<file path="src/rtl/fetch_unit.sv">
// Instruction fetch front end: single-outstanding memory reads pushed as {pc, inst} into the
// fetch queue, with redirect/kill handling. Define FETCH_PERF_COUNTER_EN for perf counters.
module fetch_unit #(
    parameter int unsigned XLEN       = 32,
    parameter int unsigned INST_WIDTH = 32,
    parameter logic [31:0] RESET_PC   = 32'h0000_0000
) (
    input  logic                       clk,
    input  logic                       rst_n,
    input  logic                       redirect_valid,
    input  logic [XLEN-1:0]            redirect_pc,
    output logic                       mem_req_valid,
    input  logic                       mem_req_ready,
    output logic [XLEN-1:0]            mem_req_addr,
    input  logic                       mem_resp_valid,
    input  logic [INST_WIDTH-1:0]      mem_resp_data,
    input  logic                       q_wready,
    output logic                       q_wvalid,
    output logic [XLEN+INST_WIDTH-1:0] q_wdata,
    output logic                       q_kill
`ifdef FETCH_PERF_COUNTER_EN
    ,
    output logic [31:0]                perf_fetched,
    output logic [31:0]                perf_discarded
`endif
);

    localparam logic [XLEN-1:0] ResetPcX = XLEN'(RESET_PC);

    typedef enum logic [1:0] {StRun, StWait, StPush, StDiscard} state_e;

    state_e                r_state;
    state_e                w_state_next;
    logic [XLEN-1:0]       r_pc;
    logic [XLEN-1:0]       w_pc_next;
    logic [XLEN-1:0]       r_buf_pc;
    logic [INST_WIDTH-1:0] r_buf_inst;

    logic w_req_fire;
    logic w_push_fire;
    logic w_resp_take;
    logic w_resp_drop;

    assign w_req_fire  = mem_req_valid && mem_req_ready;
    assign w_push_fire = q_wvalid && q_wready;
    assign w_resp_take = (r_state == StWait) && mem_resp_valid && !redirect_valid;
    // Dropped responses: abandoned in WAIT by a coincident redirect, or the one DISCARD awaits.
    assign w_resp_drop = mem_resp_valid &&
                         (((r_state == StWait) && redirect_valid) || (r_state == StDiscard));

    always_ff @(posedge clk) begin
        if (!rst_n) begin
            r_state    <= StRun;
            r_pc       <= ResetPcX;
            r_buf_pc   <= '0;
            r_buf_inst <= '0;
        end else begin
            r_state <= w_state_next;
            r_pc    <= w_pc_next;
            if (w_req_fire) begin
                r_buf_pc <= r_pc;
            end
            if (w_resp_take) begin
                r_buf_inst <= mem_resp_data;
            end
        end
    end

    always_comb begin
        w_state_next = r_state;
        unique case (r_state)
            StRun: begin
                if (w_req_fire) begin
                    w_state_next = StWait;
                end
            end
            StWait: begin
                if (redirect_valid) begin
                    w_state_next = mem_resp_valid ? StRun : StDiscard;
                end else if (mem_resp_valid) begin
                    w_state_next = StPush;
                end
            end
            StPush: begin
                if (redirect_valid || w_push_fire) begin
                    w_state_next = StRun;
                end
            end
            StDiscard: begin
                // The awaited response is consumed even if a redirect lands on the same cycle.
                if (mem_resp_valid) begin
                    w_state_next = StRun;
                end
            end
            default: w_state_next = StRun;
        endcase
    end

    always_comb begin
        w_pc_next = r_pc;
        if (redirect_valid) begin
            w_pc_next = redirect_pc;
        end else if (w_push_fire) begin
            w_pc_next = r_pc + XLEN'(4);
        end
    end

    always_comb begin
        mem_req_valid = rst_n && (r_state == StRun) && !redirect_valid;
        mem_req_addr  = r_pc;
        q_wvalid      = rst_n && (r_state == StPush) && !redirect_valid;
        q_wdata       = {r_buf_pc, r_buf_inst};
        q_kill        = redirect_valid;
    end

`ifdef FETCH_PERF_COUNTER_EN
    logic [31:0] r_perf_fetched;
    logic [31:0] r_perf_discarded;

    always_ff @(posedge clk) begin
        if (!rst_n) begin
            r_perf_fetched   <= '0;
            r_perf_discarded <= '0;
        end else begin
            if (w_push_fire) begin
                r_perf_fetched <= r_perf_fetched + 32'd1;
            end
            if (w_resp_drop) begin
                r_perf_discarded <= r_perf_discarded + 32'd1;
            end
        end
    end

    assign perf_fetched   = r_perf_fetched;
    assign perf_discarded = r_perf_discarded;
`else
    logic w_unused_drop;
    assign w_unused_drop = w_resp_drop;
`endif

endmodule

</file>
<file path="config.mk">
export PLATFORM = ihp-sg13g2
export DESIGN_NAME = fetch_unit
export DESIGN_NICKNAME = d
export VERILOG_FILES = /design/src/rtl/fetch_unit.sv
export SDC_FILE = /design/constraint.sdc
export NUM_CORES = 1
export LEC_CHECK = 0
export BUFFER_PORTS_ARGS = -buffer_cell sg13g2_buf_2
export CELL_PAD_IN_SITES_DETAIL_PLACEMENT = 1
export CELL_PAD_IN_SITES_GLOBAL_PLACEMENT = 1
export CORE_MARGIN = 17
export CORE_UTILIZATION = 35
export CTS_BUF_LIST = sg13g2_buf_8
export CTS_CLUSTER_DIAMETER = 150
export DETAILED_ROUTE_END_ITERATION = 10
export PLACE_DENSITY_LB_ADDON = 0.1
export SETUP_SLACK_MARGIN = 0.2
export SKIP_CTS_REPAIR_TIMING = 1
export SLEW_MARGIN = 5
export SYNTH_ARGS = -nofsm -noshare
export SYNTH_HDL_FRONTEND = slang
export SYNTH_SLANG_ARGS = --single-unit
</file>
<file path="constraint.sdc">
create_clock -name clk -period 1.4 [get_ports clk]
set_input_delay 0.14 -clock clk [delete_from_list [all_inputs] [get_ports clk]]
set_output_delay 0.14 -clock clk [all_outputs]
set_load 0.1 [all_outputs]
</file>
==> impl_metrics.ini <==
[power]
ir_worst_vdd_mv = 11.0
fin_total_pwr_mw = 6.30
p_leak_nw = 756
power_density_mw_per_mm2 = 518

[critical_path]
max_stage_delay_ns = 0.22
path_buf_inv = 2
worstSetupEndpoint = mem_req_addr[31]
cp_top_family = simple AND/OR/NAND/NOR gates
reg2reg_slack_ns = 0.07
end_kind = flop
slowest_stage = nor4_2
rr_worst_depth = 7
path_max_fanout = 8
crit_cells = 7
cp.required_ns = 1.51
arrival_ns = 1.44
critPathLaunchType = flop
r2r-end = mem_req_addr[31]
r2r-start = mem_req_addr[5]
critical_path_class = flop to flop
crit_chain = nand4_1 -> buf_2 -> nor4_2 -> buf_2 -> nand4_1 -> xor2_1 -> o21ai_1
startpoint = mem_req_addr[5]

[sta]
period_needed_ns = 1.33
finalWorstSetupSlack_ns = 0.0669
max_freq_ghz = 0.750
slew_violations = 0
finClkSkew_ns = 0.00451
hold_viol_final = 0
finalSetupViolCount = 0
tightest_slew_ns = 0.252
drv_fanout = 1
rsz0062_at_grt = true
relSlewSlack_pct = 89.9
finalCritPeriodShare_pct = 95.2
final.setup.tns_ns = 0

[global_route]
grt_pass1_wl_um = 35600
grt_pass1_vias = 4986
grt.total_usage_pct = 8.53
grt_max_degree = 17
antenna_found_initial = 0
grt_overflow = 0

[logic_synthesis]
synthDistinctLibCells = 33
synthSimpleGateAreaFrac_pct = 23.8
syn_inst = 537
synth_comb_area_leader = simple AND/OR/NAND/NOR gates
synth_xor_area_share_pct = 1.96
yosysWarningCount = 1
synth_compound_area_share_pct = 13.3
avgSynthCellArea_um2 = 16.5
synth_area_mm2 = 0.00888
synth_seq_cells = 98
muxShareOfSynthArea_pct = 1.02
synth-seq-area-share_pct = 54.1

[placement]
place_ws_ns = 0.00873
gp_congestion = 0.543
hpwlAfterDp_um = 19400
place.port_buffers = 168
placed_cells = 820

[cells_and_area]
drive_above_1_share_pct = 29.1
fillers = 1776
final_cell_mix = 185 x buf_2, 98 x tiehi, 94 x a21oi_1
final_common_cell = buf_2
final_core_utilization_pct = 49.4
num_antenna_cells = 0
final_cells = 876
syn_to_final_growth_pct = 37.0
fin_nets = 933

[clocking]
cts.clk_slew.worst_paths_ns = 0.03
cts_max_level = 4
clock_latency_ns = 0.24
clockRootBuffer = buf_8
max-clock-path-buffers = 2
cts_tree = built
cts.sinks = 98
numCtsBuffers = 17

[die]
start_util_pct = 36.0
nWellTaps = 0
die_area_mm2 = 0.0373
core_area_mm2 = 0.0246
io_pins = 169
dieWidth_um = 193
std_cell_rows = 41
die_h_um = 193

[run_status]
status = finished, violations left
violations = max-fanout violations

[drt]
drc = 0
drt_wl_total_um = 24200
wl_metal3_um = 10300
dr_wl_metal4_um = 313
routed_via_density = 5.33
drt_iter0_markers = 179
drt-metal2-wl_um = 13500
ant_nets = 0
wl_per_cell_um = 27.6
first_pass_iters = 4
vias = 4668

[min_path]
worstHoldPathType = primary input to flop

[flow_run]
drv_cap = 0
-- state kept, by name (all words and copies together) (netlist names) --
signal / flops
r_buf_pc: 32
r_buf_inst: 32
r_state: 2
mem_req_addr: 32
-- cell usage after synthesis, drive strengths merged --
master  count  area share [%]
and3        6            0.86
nor2       10            0.86
nor4        3            0.49
or2         2            0.20
dfrbpq     98              54
nand2b     37             3.9
a22oi       6            0.73
and2        9            0.92
nand2      84             6.9
nor2b       3            0.31
a221oi      1            0.16
o21ai      22             2.2
mux2        5             1.0
a21oi      97             9.9
xor2       10             1.6
or3         2            0.29
and4        4            0.65
a21o        2            0.29
buf        48             5.2
nor3       10             1.2
inv         8            0.49
xnor2       2            0.33
nand3      48             4.9
tiehi       1           0.082
nand4      19             2.3
-- metal layers --
metal / part of all wire [%] / global-route usage [%] / up-vias
Metal5: 0.18 / 0 / -
Metal4: 1.3 / 0 / 2
Metal3: 43 / 13.3 / 44
Metal2: 56 / 21.6 / 2125
Metal1: - / - / 2497
-- worst min-delay path by stage --
stage | slack, ns | depth (start not counted) | from | endpoint
after floorplan | 0.25 | 2 | mem_resp_data[0] | r_buf_inst[0]
after global placement | 0.28 | 2 | r_buf_pc[22] | r_buf_pc[22]
after detailed placement | 0.29 | 2 | r_buf_pc[23] | r_buf_pc[23]
after CTS | 0.05 | 3 | mem_resp_data[17] | r_buf_inst[17]
after global routing | 0.05 | 3 | mem_resp_data[19] | r_buf_inst[19]
final | 0.07 | 3 | mem_resp_data[0] | r_buf_inst[0]
-- kinds of logic after synthesis --
logic type / after synthesis
AOI/OAI and AO/OA: 128
xor gates and xnor gates: 12
buffers and inverters: 56
DFF: 98
muxes: 5
other: 1
and+or+nand+nor: 237
-- layout make-up --
type	instances	area [um2]	share of cell area, %
Multi-Input combinational cell	382	3630	29.8
Sequential cell	98	4840	39.8
Inverter	8	43.5	0.358
Tie cell	98	711	5.85
Clock inverter	15	81.6	0.671
Timing Repair Buffer	258	2460	20.2
Clock buffer	17	401	3.30
-- report_power, final --
part           switching [mW]  internal [mW]  total, mW
clock                   0.757          0.919       1.68
combinational           0.485          0.188      0.673
sequential             0.0591           3.89       3.95
total                    1.30           4.99       6.30
-- through the flow --
stage	area (um2)	hold slack, ns
after floorplan	9630	0.246
after global placement	11300	0.284
after detailed placement	11300	0.288
after CTS	11800	0.0537
after global routing	12200	0.0492
final	12200	0.0703
-- tightest hold or removal path: cells and delay by family --
family          cells  cell delay [ns]
buf+inv             1             0.06
compound gates      1             0.05
simple gates        1             0.03
Note: power is estimated with default switching activity, not from simulation.
